## config.mk

```make
export PLATFORM = asap7
export DESIGN_NAME = fetch_unit
export DESIGN_NICKNAME = d
export VERILOG_FILES = /design/src/rtl/rockwave_pkg.sv /design/src/rtl/fetch_pc_reg.sv /design/src/rtl/fetch_unit.sv
export SDC_FILE = /design/constraint.sdc
export NUM_CORES = 1
export LEC_CHECK = 0
export ABC_CLOCK_PERIOD_IN_PS = 215
export BUFFER_PORTS_ARGS = -buffer_cell BUFx2_ASAP7_75t_R
export CAP_MARGIN = 15
export CORE_UTILIZATION = 48
export CORNER = BC
export CTS_CLUSTER_SIZE = 16
export DETAILED_ROUTE_END_ITERATION = 6
export PLACE_DENSITY_LB_ADDON = 0.3
export SLEW_MARGIN = 40
export SYNTH_ARGS = -nofsm -noshare
export SYNTH_HDL_FRONTEND = slang
export SYNTH_SLANG_ARGS = --single-unit
```

## constraint.sdc

```tcl
# times in ps, capacitances in fF
create_clock -name i_clk -period 215 [get_ports i_clk]
set_input_delay 43 -clock i_clk [delete_from_list [all_inputs] [get_ports i_clk]]
set_output_delay 43 -clock i_clk [all_outputs]
set_load 3 [all_outputs]
```

## src/rtl/rockwave_pkg.sv

```systemverilog
// Shared RockWave core constants: datapath width, reset values, fetch FSM encoding.
// Single-cycle helpers only; no state lives here.
package rockwave_pkg;

  localparam int          XLEN         = 32;
  localparam logic [31:0] RESET_VECTOR = 32'h0000_0000;
  localparam logic [31:0] INST_NOP     = 32'h0000_0013;

  localparam logic FETCH_IDLE = 1'b0;
  localparam logic FETCH_REQ  = 1'b1;

  localparam int PC_INC = 4;

  // Instruction targets must be word aligned.
  function automatic logic is_misaligned(input logic [1:0] addr_lsb);
    return |addr_lsb;
  endfunction

endpackage

```

## src/rtl/fetch_pc_reg.sv

```systemverilog
// Program counter with sequential/jump next-PC selection and misaligned-target flag.
// Updates one cycle after i_upd; a misaligned jump leaves the PC untouched.
module fetch_pc_reg #(
  parameter int               XLEN         = 32,
  parameter logic [XLEN-1:0]  RESET_VECTOR = '0
) (
  input  logic            i_clk,
  input  logic            i_rst_n,
  input  logic            i_upd,
  input  logic            i_jump_en,
  input  logic [XLEN-1:0] i_jump_addr,
  output logic [XLEN-1:0] o_pc,
  output logic            o_fetch_err
);
  import rockwave_pkg::*;

  logic [XLEN-1:0] r_pc;
  logic            r_fetch_err;
  logic            w_bad_target;

  assign w_bad_target = i_jump_en && is_misaligned(i_jump_addr[1:0]);

  // Sequential increment wraps naturally at 2^XLEN.
  always_ff @(posedge i_clk or negedge i_rst_n) begin
    if (!i_rst_n) begin
      r_pc        <= RESET_VECTOR;
      r_fetch_err <= 1'b0;
    end else if (i_upd) begin
      if (w_bad_target) begin
        r_fetch_err <= 1'b1;
      end else if (i_jump_en) begin
        r_pc        <= i_jump_addr;
        r_fetch_err <= 1'b0;
      end else begin
        r_pc        <= r_pc + XLEN'(PC_INC);
        r_fetch_err <= 1'b0;
      end
    end
  end

  assign o_pc        = r_pc;
  assign o_fetch_err = r_fetch_err;

endmodule

```

## src/rtl/fetch_unit.sv

```systemverilog
// RockWave instruction fetch: owns the PC, runs the imem req/ack handshake, latches inst for decode.
// Request issues the cycle after FETCH; stall_fetch drops combinationally in the ack cycle.
module fetch_unit #(
  parameter int               XLEN         = rockwave_pkg::XLEN,
  parameter logic [XLEN-1:0]  RESET_VECTOR = rockwave_pkg::RESET_VECTOR,
  parameter logic [XLEN-1:0]  INST_NOP     = rockwave_pkg::INST_NOP
) (
  input  logic            i_clk,
  input  logic            i_rst_n,
  input  logic            i_phase_fetch,
  input  logic            i_phase_writeback,
  input  logic            i_jump_en,
  input  logic [XLEN-1:0] i_jump_addr,
  output logic            o_stall_fetch,
  output logic            o_imem_req,
  output logic [XLEN-1:0] o_imem_addr,
  input  logic            i_imem_ack,
  input  logic [XLEN-1:0] i_imem_rdata,
  output logic [XLEN-1:0] o_inst,
  output logic [XLEN-1:0] o_inst_pc,
  output logic            o_fetch_err
);
  import rockwave_pkg::*;

  logic            r_state;
  logic            w_next_state;
  logic            w_ack_take;
  logic            w_pc_upd;
  logic [XLEN-1:0] w_pc;
  logic [XLEN-1:0] r_inst;
  logic [XLEN-1:0] r_inst_pc;

  always_ff @(posedge i_clk or negedge i_rst_n) begin
    if (!i_rst_n) r_state <= FETCH_IDLE;
    else          r_state <= w_next_state;
  end

  // Writeback wins over fetch when both phases are asserted.
  always_comb begin
    w_next_state = r_state;
    case (r_state)
      FETCH_IDLE: if (i_phase_fetch && !i_phase_writeback) w_next_state = FETCH_REQ;
      FETCH_REQ:  if (i_imem_ack)                          w_next_state = FETCH_IDLE;
      default:                                             w_next_state = FETCH_IDLE;
    endcase
  end

  always_comb begin
    w_ack_take    = (r_state == FETCH_REQ) && i_imem_ack;
    w_pc_upd      = i_phase_writeback && (r_state == FETCH_IDLE);
    o_stall_fetch = i_phase_fetch && !w_ack_take;
  end

  // The state flop doubles as the registered request.
  assign o_imem_req  = r_state;
  assign o_imem_addr = w_pc;

  fetch_pc_reg #(
    .XLEN         (XLEN),
    .RESET_VECTOR (RESET_VECTOR)
  ) u_pc (
    .i_clk       (i_clk),
    .i_rst_n     (i_rst_n),
    .i_upd       (w_pc_upd),
    .i_jump_en   (i_jump_en),
    .i_jump_addr (i_jump_addr),
    .o_pc        (w_pc),
    .o_fetch_err (o_fetch_err)
  );

  always_ff @(posedge i_clk or negedge i_rst_n) begin
    if (!i_rst_n) begin
      r_inst    <= INST_NOP;
      r_inst_pc <= RESET_VECTOR;
    end else if (w_ack_take) begin
      r_inst    <= i_imem_rdata;
      r_inst_pc <= w_pc;
    end
  end

  assign o_inst    = r_inst;
  assign o_inst_pc = r_inst_pc;

endmodule

```

==> results of run 1 <==
cell families (layout without fill, tap and decap cells):
| group | count (synthesis) | in the layout | synth area share (%) |
|---|---|---|---|
| XOR/XNOR | 6 | 6 | 1.35 |
| other | 1 | 98 | 0.0597 |
| flip-flops | 98 | 98 | 50.7 |
| buffers and inverters | 142 | 339 | 10.0 |
| AND/OR/NAND/NOR | 108 | 109 | 14.0 |
| AO/OA/AOI/OAI | 169 | 169 | 23.8 |
final cells by class:
cell class | instances | area share (%)
repair buffers | 218 | 17.6
clock inverters | 7 | 0.863
well taps | 90 | 2.73
clock buffers | 9 | 0.954
flip-flops and latches | 98 | 38.6
multi-input cells | 284 | 30.0
inverters | 105 | 4.80
tie cells | 98 | 4.45
cell usage after synthesis, drive strengths merged, types with 7 or more instances:
master,instances
AO222,7
AO21,86
OR4,17
BUF,37
INV,105
OA21,36
NOR2,8
OR3,19
AND3,35
DFFASRHQN,98
AO32,7
OR5,7
OR2,8
OAI21,11
flip-flops by register name (all words and copies together), names as in the netlist:
signal            flops
o_inst_pc            32
o_imem_req            1
u_pc.o_fetch_err      1
u_pc.o_pc            32
o_inst               32
worst max path at each step:
stage	endpoint	cells after the start
2_1_floorplan	u_pc.o_pc[19]$_DFFE_PN0P_	6
5_1_grt	u_pc.o_pc[19]$_DFFE_PN0P_	5
4_1_cts	u_pc.o_pc[16]$_DFFE_PN0P_	7
3_5_place_dp	u_pc.o_pc[30]$_DFFE_PN0P_	5
3_3_place_gp	u_pc.o_pc[30]$_DFFE_PN0P_	5
6_report	u_pc.o_pc[16]$_DFFE_PN0P_	7
metrics by stage:
step	hold slack (ps)	area [um2]	TNS (ps)	utilization [%]	setup slack, ps
after detailed placement	40.4	93.6	-26.9	62.6	-9.00
after global routing	0.0153	96.3	-1.62	64.4	-1.04
final	3.79	96.3	0	64.4	1.73
after floorplan	17.2	77.5	-35.8	-	-12.5
after global placement	39.9	93.6	-16.9	62.6	-6.22
after CTS	3.45	95.7	0	64.0	0.527
power groups by stage:
| stage | Sequential, mW | Combinational, mW | Clock, mW |
|---|---|---|---|
| 2_1_floorplan | 1.22 | 1.12 | 0 |
| 5_1_grt | 1.19 | 1.80 | 0.399 |
| 3_3_place_gp | 1.20 | 1.68 | 0 |
| 4_1_cts | 1.18 | 1.72 | 0.379 |
| 3_5_place_dp | 1.21 | 1.70 | 0 |
| 6_report | 1.18 | 1.73 | 0.375 |
routing by layer:
metal,vias to the layer above,track usage (%)
M7,-,0
M6,0,0
M5,0,4.09
M4,107,3.35
M3,546,21.4
M2,3315,23.9
M1,2256,-
repair_timing:
item	CTS	global route
setup buffers	3	5
resized for setup	3	1
endpoints found under the setup margin	10	6
cloned	0	1
pin swaps	0	3
==> out/metrics.cfg, run 1 <==
[run_status]
status=finished, final reports clean

[die]
dieArea_um2=206
boundaryPins=169
die_x_um=14.3
rows=45
core-area_um2=150
initial_core_util_pct=48.9
dieHeight_um=14.3

[power_and_ir_drop]
combPwrFrac_pct=52.7
p_total_mw=3.29
p_seq_share_pct=35.9
p_leak_nw=44.6
internal-power_mw=1.98
swShare_pct=39.8
ir_drop_v=0.00738
p_clk_share_pct=11.4
cellPowerDensity_nw_per_um2=34200
p_switching_mw=1.31

[final_layout]
diodes=0
fin_nets=884
layout_common_cells=BUFx2, INVx1, DFFASRHQNx1, TIEHIx1, AO21x1
finalNonFillerCells=909
areaGrowthSynthToFinish_pct=31.5
layout-drive-gt1-share_pct=37.6
multi_input_area_um2=28.9
seq_area_um2=37.1
final_common_cell=BUFx2
nFillCells=813

[sta]
period_share_pct=99.2
rsz0062_at_grt=true
finalHoldViolCount=0
worstMarginPinSlew_ps=112
fin_crit_ps=213
slew_viol_final=0
setup_violations=0
clock-skew-final_ps=3.86
fmax_ghz=4.69
slew_headroom_pct=65.1

[clock_network]
cts-root-buf=BUFx4
ctsHoldBuffers=0
clockBufferDepth=2
htree_levels=3
tritoncts=done
cts_buffers=9
clkTransAtPathRegs_ps=23
clk_latency_ps=51
clock-sinks=98

[placed_design]
dp.cells=884
port_buffers=168
finalWeightedCongestion=0.598
dp_hpwl_um=1410

[logic_synthesis]
ys_types=33
synth_seq_area_share_pct=50.7
synthFlopType=DFFASRHQNx1
ys_warn_count=1
synth_top_cell_by_area=DFFASRHQNx1
postSynthCellCount=524
async_flop_share_pct=100
synth_top_area_share_pct=50.7
syn_avg_cell_area_um2=0.140
synth_area_um2=73.2
ys_ff_latch=98
synth.area.top_cells=DFFASRHQNx1, AO21x1, INVx1

[setup_path]
r2r_slack_ps=2
critical_path_class=register to register
rr_endpoint=u_pc.o_pc[16]$_DFFE_PN0P_
cp_slowest_cell=DFFASRHQNx1
slowest_delay_ps=45
critical-path-top-delay-family=simple AND/OR/NAND/NOR gates
path_cells=BUFx3 -> OR3x1 -> OR4x2 -> BUFx6f -> OR4x1 -> AO21x1 -> AO22x1
critPathRequiredTime_ps=262
worstRegToRegCells=7
r2r-start=u_pc.o_pc[9]$_DFFE_PN0P_
crit_path_end_kind=register
cp-start-kind=register
worstPathArrival_ps=260
crit_buf_inv=2
crit_start=u_pc.o_pc[9]$_DFFE_PN0P_
critPathMaxFanout=6

[global_route]
grt_util_all_layers_pct=10.7
first_global_vias=5832
grt_overflow_total=0
grt_pass1_wl_um=2860
grt_max_degree=45

[route]
drc=0
drt-initial-drc-count=180
wl_per_cell_um=2.04
route.m3.wl_um=902
wl_um=1860
vias=6224
ant_nets=0
dr.pass1.iters=4
via_per_inst=6.85
top_layer=M5
m2_length_um=632
wl_m4_um=233

[worst_hold_path]
hold_path.class=primary input to async pin

[job]
drv_cap=0

Note: power is estimated with default switching activity, not from simulation.
==> run 2, diff against run 1 <==
--- a/config.mk
+++ b/config.mk
@@ -8,11 +8,11 @@
 export ABC_CLOCK_PERIOD_IN_PS = 215
 export BUFFER_PORTS_ARGS = -buffer_cell BUFx2_ASAP7_75t_R
 export CAP_MARGIN = 15
+export CORE_ASPECT_RATIO = 1.4
 export CORE_UTILIZATION = 48
 export CORNER = BC
-export CTS_CLUSTER_SIZE = 16
 export DETAILED_ROUTE_END_ITERATION = 6
-export PLACE_DENSITY_LB_ADDON = 0.3
+export PLACE_DENSITY = 0.83
 export SLEW_MARGIN = 40
 export SYNTH_ARGS = -nofsm -noshare
 export SYNTH_HDL_FRONTEND = slang
==> out/metrics.cfg, run 2 (synthesized netlist as in run 1, its figures left out) <==
[run_status]
status=finished with violations
violations=setup timing

[sta]
finalHoldViolCount=0
rsz0062_at_grt=true
setup_violations=3
slew_headroom_pct=67.5
setup_ws_ps=-1.78
clock-skew-final_ps=3.21
slew_viol_final=0
setup_tns_ps=-2.39
fin_crit_ps=217
period_share_pct=101
worstMarginPinSlew_ps=104
fmax_ghz=4.61

[setup_path]
crit_path_end_kind=register
slowest_delay_ps=46
crit_top_cell=OR5x1
r2r-start=u_pc.o_pc[6]$_DFFE_PN0P_
path_cells=OR5x1 -> OR5x1 -> BUFx3 -> OR3x1 -> XNOR2x2 -> AO222x2
worstPathArrival_ps=263
cp_slowest_cell=DFFASRHQNx1
worstRegToRegCells=6
r2r_slack_ps=-2
critical_path_class=register to register
critPathMaxFanout=4
rr_endpoint=u_pc.o_pc[27]$_DFFE_PN0P_
critPathRequiredTime_ps=262
cp-start-kind=register

[global_route]
grt_overflow_total=0
first_global_vias=5840
grt_util_all_layers_pct=10.9
grt_max_degree=43
grt_pass1_wl_um=2920

[clock_network]
clk_latency_ps=48
clockBufferDepth=2
cts-root-buf=BUFx4
clock-sinks=98
cts_buffers=9
htree_levels=3
ctsHoldBuffers=0
tritoncts=done
clkTransAtPathRegs_ps=21

[worst_hold_path]
hold_depth=3
hold_start=i_jump_addr[14]
hold_path.class=primary input to register
hold_path_end=u_pc.o_pc[14]$_DFFE_PN0P_

[die]
boundaryPins=169
rows=53
initial_core_util_pct=49.3
core-area_um2=148
die_x_um=12.4
dieHeight_um=16.6
dieArea_um2=207

[final_layout]
multi_input_area_um2=29.0
finalNonFillerCells=923
fin_nets=882
nFillCells=757
diodes=0
areaGrowthSynthToFinish_pct=32.5
postLayoutCellArea_um2=97.0
final_common_cell=BUFx2
seq_area_um2=37.1
layout-drive-gt1-share_pct=37.6
layout_common_cells=BUFx2, INVx1, DFFASRHQNx1, TIEHIx1, AO21x1

[route]
wl_per_cell_um=2.07
wl_m4_um=297
vias=6240
ant_nets=0
m2_length_um=563
route.m3.wl_um=971
wl_um=1920
drt-initial-drc-count=152
via_per_inst=6.76
dr.pass1.iters=5
drc=0

[placed_design]
placed_cell_area_um2=94.0
dp_hpwl_um=1470
dp.cells=899
port_buffers=168
finalWeightedCongestion=0.563
post-place-ws_ps=-3.92

[job]
drv_cap=0

[power_and_ir_drop]
ir_drop_v=0.0128
p_leak_nw=45.2
p_total_mw=3.37
cellPowerDensity_nw_per_um2=34700

-- run 2: routing by layer --
layer  share of wire (%)  up-vias  track usage (%)
M2                    29     3288             23.4
M5                   4.3        0             3.19
M4                    16       93             3.70
M7                     0        -                0
M6                     0        0                0
M3                    51      607             22.8
M1                     -     2252                -
-- run 2: how the worst max path moves through the flow --
stage | start | cells past startpoint | endpoint | slack (ps)
after floorplan | u_pc.o_pc[2]$_DFFE_PN0P_ | 6 | u_pc.o_pc[19]$_DFFE_PN0P_ | -12
after detailed placement | u_pc.o_pc[2]$_DFFE_PN0P_ | 5 | u_pc.o_pc[19]$_DFFE_PN0P_ | -4
after global placement | u_pc.o_pc[2]$_DFFE_PN0P_ | 5 | u_pc.o_pc[19]$_DFFE_PN0P_ | 1
after CTS | u_pc.o_pc[2]$_DFFE_PN0P_ | 6 | u_pc.o_pc[27]$_DFFE_PN0P_ | -0.9
final | u_pc.o_pc[6]$_DFFE_PN0P_ | 6 | u_pc.o_pc[27]$_DFFE_PN0P_ | -2
after global routing | u_pc.o_pc[6]$_DFFE_PN0P_ | 6 | u_pc.o_pc[27]$_DFFE_PN0P_ | -3
-- run 2: area by class of cell --
cell class	instances	share of cell area, %
multi-input cells	284	29.9
well taps	106	3.19
flip-flops and latches	98	38.3
clock buffers	14	1.92
tie cells	98	4.42
clock inverters	2	0.180
repair buffers	216	17.3
inverters	105	4.76
-- run 2: report_power, final --
group          switching, mW  internal, mW
Clock                  0.224         0.226
Sequential             0.130          1.06
Combinational          0.934         0.798
-- run 2: per-stage QoR --
step	util [%]	hold slack [ps]
global route	65.4	2.51
detailed placement	63.3	40.7
CTS	65.0	3.50
global placement	63.3	39.9
finish	65.4	4.66
floorplan	-	17.2
-- run 2: worst max-delay path: cells and delay by family, from the launching register on --
kind	cells	cell delay (ps)
buffers and inverters	1	18
XOR/XNOR	1	19
AO/OA/AOI/OAI	1	29
AND/OR/NAND/NOR	3	102
flip-flops	1	46
-- run 2: timing repair --
item	in CTS	in global routing
setup buffers	4	3
pin swaps	5	10
cloned	0	1
endpoints found under the setup margin	7	10
resized for setup	4	5
==> run 3, diff against run 2 <==
--- a/config.mk
+++ b/config.mk
@@ -13,6 +13,7 @@
 export CORNER = BC
 export DETAILED_ROUTE_END_ITERATION = 6
 export PLACE_DENSITY = 0.83
+export RECOVER_POWER = 25
 export SLEW_MARGIN = 40
 export SYNTH_ARGS = -nofsm -noshare
 export SYNTH_HDL_FRONTEND = slang
==> out/metrics.cfg, run 3 (synthesized netlist as in run 1, its figures left out) <==
[global_route]
first_global_vias=5840
grt_util_all_layers_pct=10.9
grt_max_degree=43
grt_pass1_wl_um=2920
grt_overflow_total=0

[placed_design]
dp.cells=899
dp_hpwl_um=1470
finalWeightedCongestion=0.563
port_buffers=168

[setup_path]
slowest_delay_ps=46
cp-start-kind=register
crit_top_cell=OR5x1
worstPathArrival_ps=263
critical-path-top-delay-family=simple AND/OR/NAND/NOR gates
cp_slowest_cell=DFFASRHQNx1
critPathMaxFanout=4
path_cells=OR5x1 -> OR5x1 -> BUFx3 -> OR3x1 -> XNOR2x2 -> AO222x2
worstRegToRegCells=6
critPathRequiredTime_ps=261
crit_cells=6
critical_path_class=register to register
crit_buf_inv=1
crit_path_end_kind=register

[route]
vias=6291
drc=0
dr.pass1.iters=3
via_per_inst=6.82
wl_um=1920
wl_per_cell_um=2.08
ant_nets=0
drt-initial-drc-count=149

[clock_network]
htree_levels=3
cts_buffers=9
clockBufferDepth=2
cts-root-buf=BUFx4
clkTransAtPathRegs_ps=21
clk_latency_ps=49
tritoncts=done
clock-sinks=98

[sta]
fin_crit_ps=217
finalHoldViolCount=0
slew_viol_final=0
fmax_ghz=4.61
period_share_pct=101
clock-skew-final_ps=3.70
slew_headroom_pct=69.5
setup_ws_ps=-1.87
worstMarginPinSlew_ps=97.5
setup_violations=2
rsz0062_at_grt=true
fin_hold_ws_ps=4.68
setup_tns_ps=-2.35

[die]
core-area_um2=148
dieArea_um2=207
initial_core_util_pct=49.3
dieHeight_um=16.6
rows=53
boundaryPins=169
die_x_um=12.4

[final_layout]
finish.utilization_pct=65.3
finalNonFillerCells=923
layout_common_cells=BUFx2, INVx1, DFFASRHQNx1, TIEHIx1, AO21x1
layout-drive-gt1-share_pct=37.6
final_common_cell=BUFx2
diodes=0
areaGrowthSynthToFinish_pct=32.2
fin_nets=882

[run_status]
violations=setup timing
status=finished with violations

[power_and_ir_drop]
p_leak_nw=45.0
ir_drop_v=0.0118
p_total_mw=3.37
cellPowerDensity_nw_per_um2=34800

[job]
drv_cap=0

[worst_hold_path]
hold_depth=3
hold_path.class=primary input to register

run 3: cell count changes in the layout (fill, tap and decap cells not counted):
cell / change
BUFx6f: -3
BUFx2: +3
run 3: final cells by class:
class | count | area (um2)
tie cells | 98 | 4.29
repair buffers | 216 | 16.6
clock buffers | 14 | 1.87
flip-flops and latches | 98 | 37.1
well taps | 106 | 3.09
multi-input cells | 284 | 29.0
clock inverters | 2 | 0.175
inverters | 105 | 4.62
fillers | 762 | 51.6
run 3: power breakdown:
| group | leakage (nW) | internal [mW] | total, mW | switching [mW] |
|---|---|---|---|---|
| registers | 11.5 | 1.06 | 1.19 | 0.130 |
| clock network | 1.70 | 0.227 | 0.450 | 0.224 |
| logic | 31.8 | 0.797 | 1.73 | 0.934 |
run 3: tightest hold or removal path, cell delays in order:
cell and delay [ps]:
BUFx2 11, AOI22x1 7, OAI21x1 7
run 3: stage by stage:
step                      setup WS, ps  cell area [um2]
after global routing             -2.92             96.8
after CTS                       -0.882             96.5
after detailed placement         -3.92             94.0
final                            -1.87             96.8
after floorplan                  -12.5             77.5
after global placement            1.03             94.0
run 3: final timing paths:
check / slack [ps] / from / end
setup / recovery: -2 / u_pc.o_pc[6]$_DFFE_PN0P_ / u_pc.o_pc[27]$_DFFE_PN0P_
hold / removal: 5 / i_jump_addr[14] / u_pc.o_pc[14]$_DFFE_PN0P_
setup reg to reg: -2 / u_pc.o_pc[6]$_DFFE_PN0P_ / u_pc.o_pc[27]$_DFFE_PN0P_
hold reg to reg: 41 / u_pc.o_fetch_err$_DFFE_PN0P_ / u_pc.o_fetch_err$_DFFE_PN0P_
max in group asynchronous: 125 / i_rst_n / u_pc.o_pc[11]$_DFFE_PN0P_
min in group asynchronous: 6 / i_rst_n / o_inst[3]$_DFFE_PN0P_
run 3: repair_timing:
action	in CTS	in global routing
pin swaps	5	10
gates cloned	0	1
setup buffers	4	3
resized for setup	4	5
hold buffers	0	0
endpoints found under the setup margin	7	10
run 3: per-layer routing:
layer,track usage (%),vias up,wire [um]
M1,-,2252,-
M6,0,0,0
M5,3.19,0,81
M7,0,-,0
M3,22.8,592,974
M2,23.4,3356,569
M4,3.70,91,298
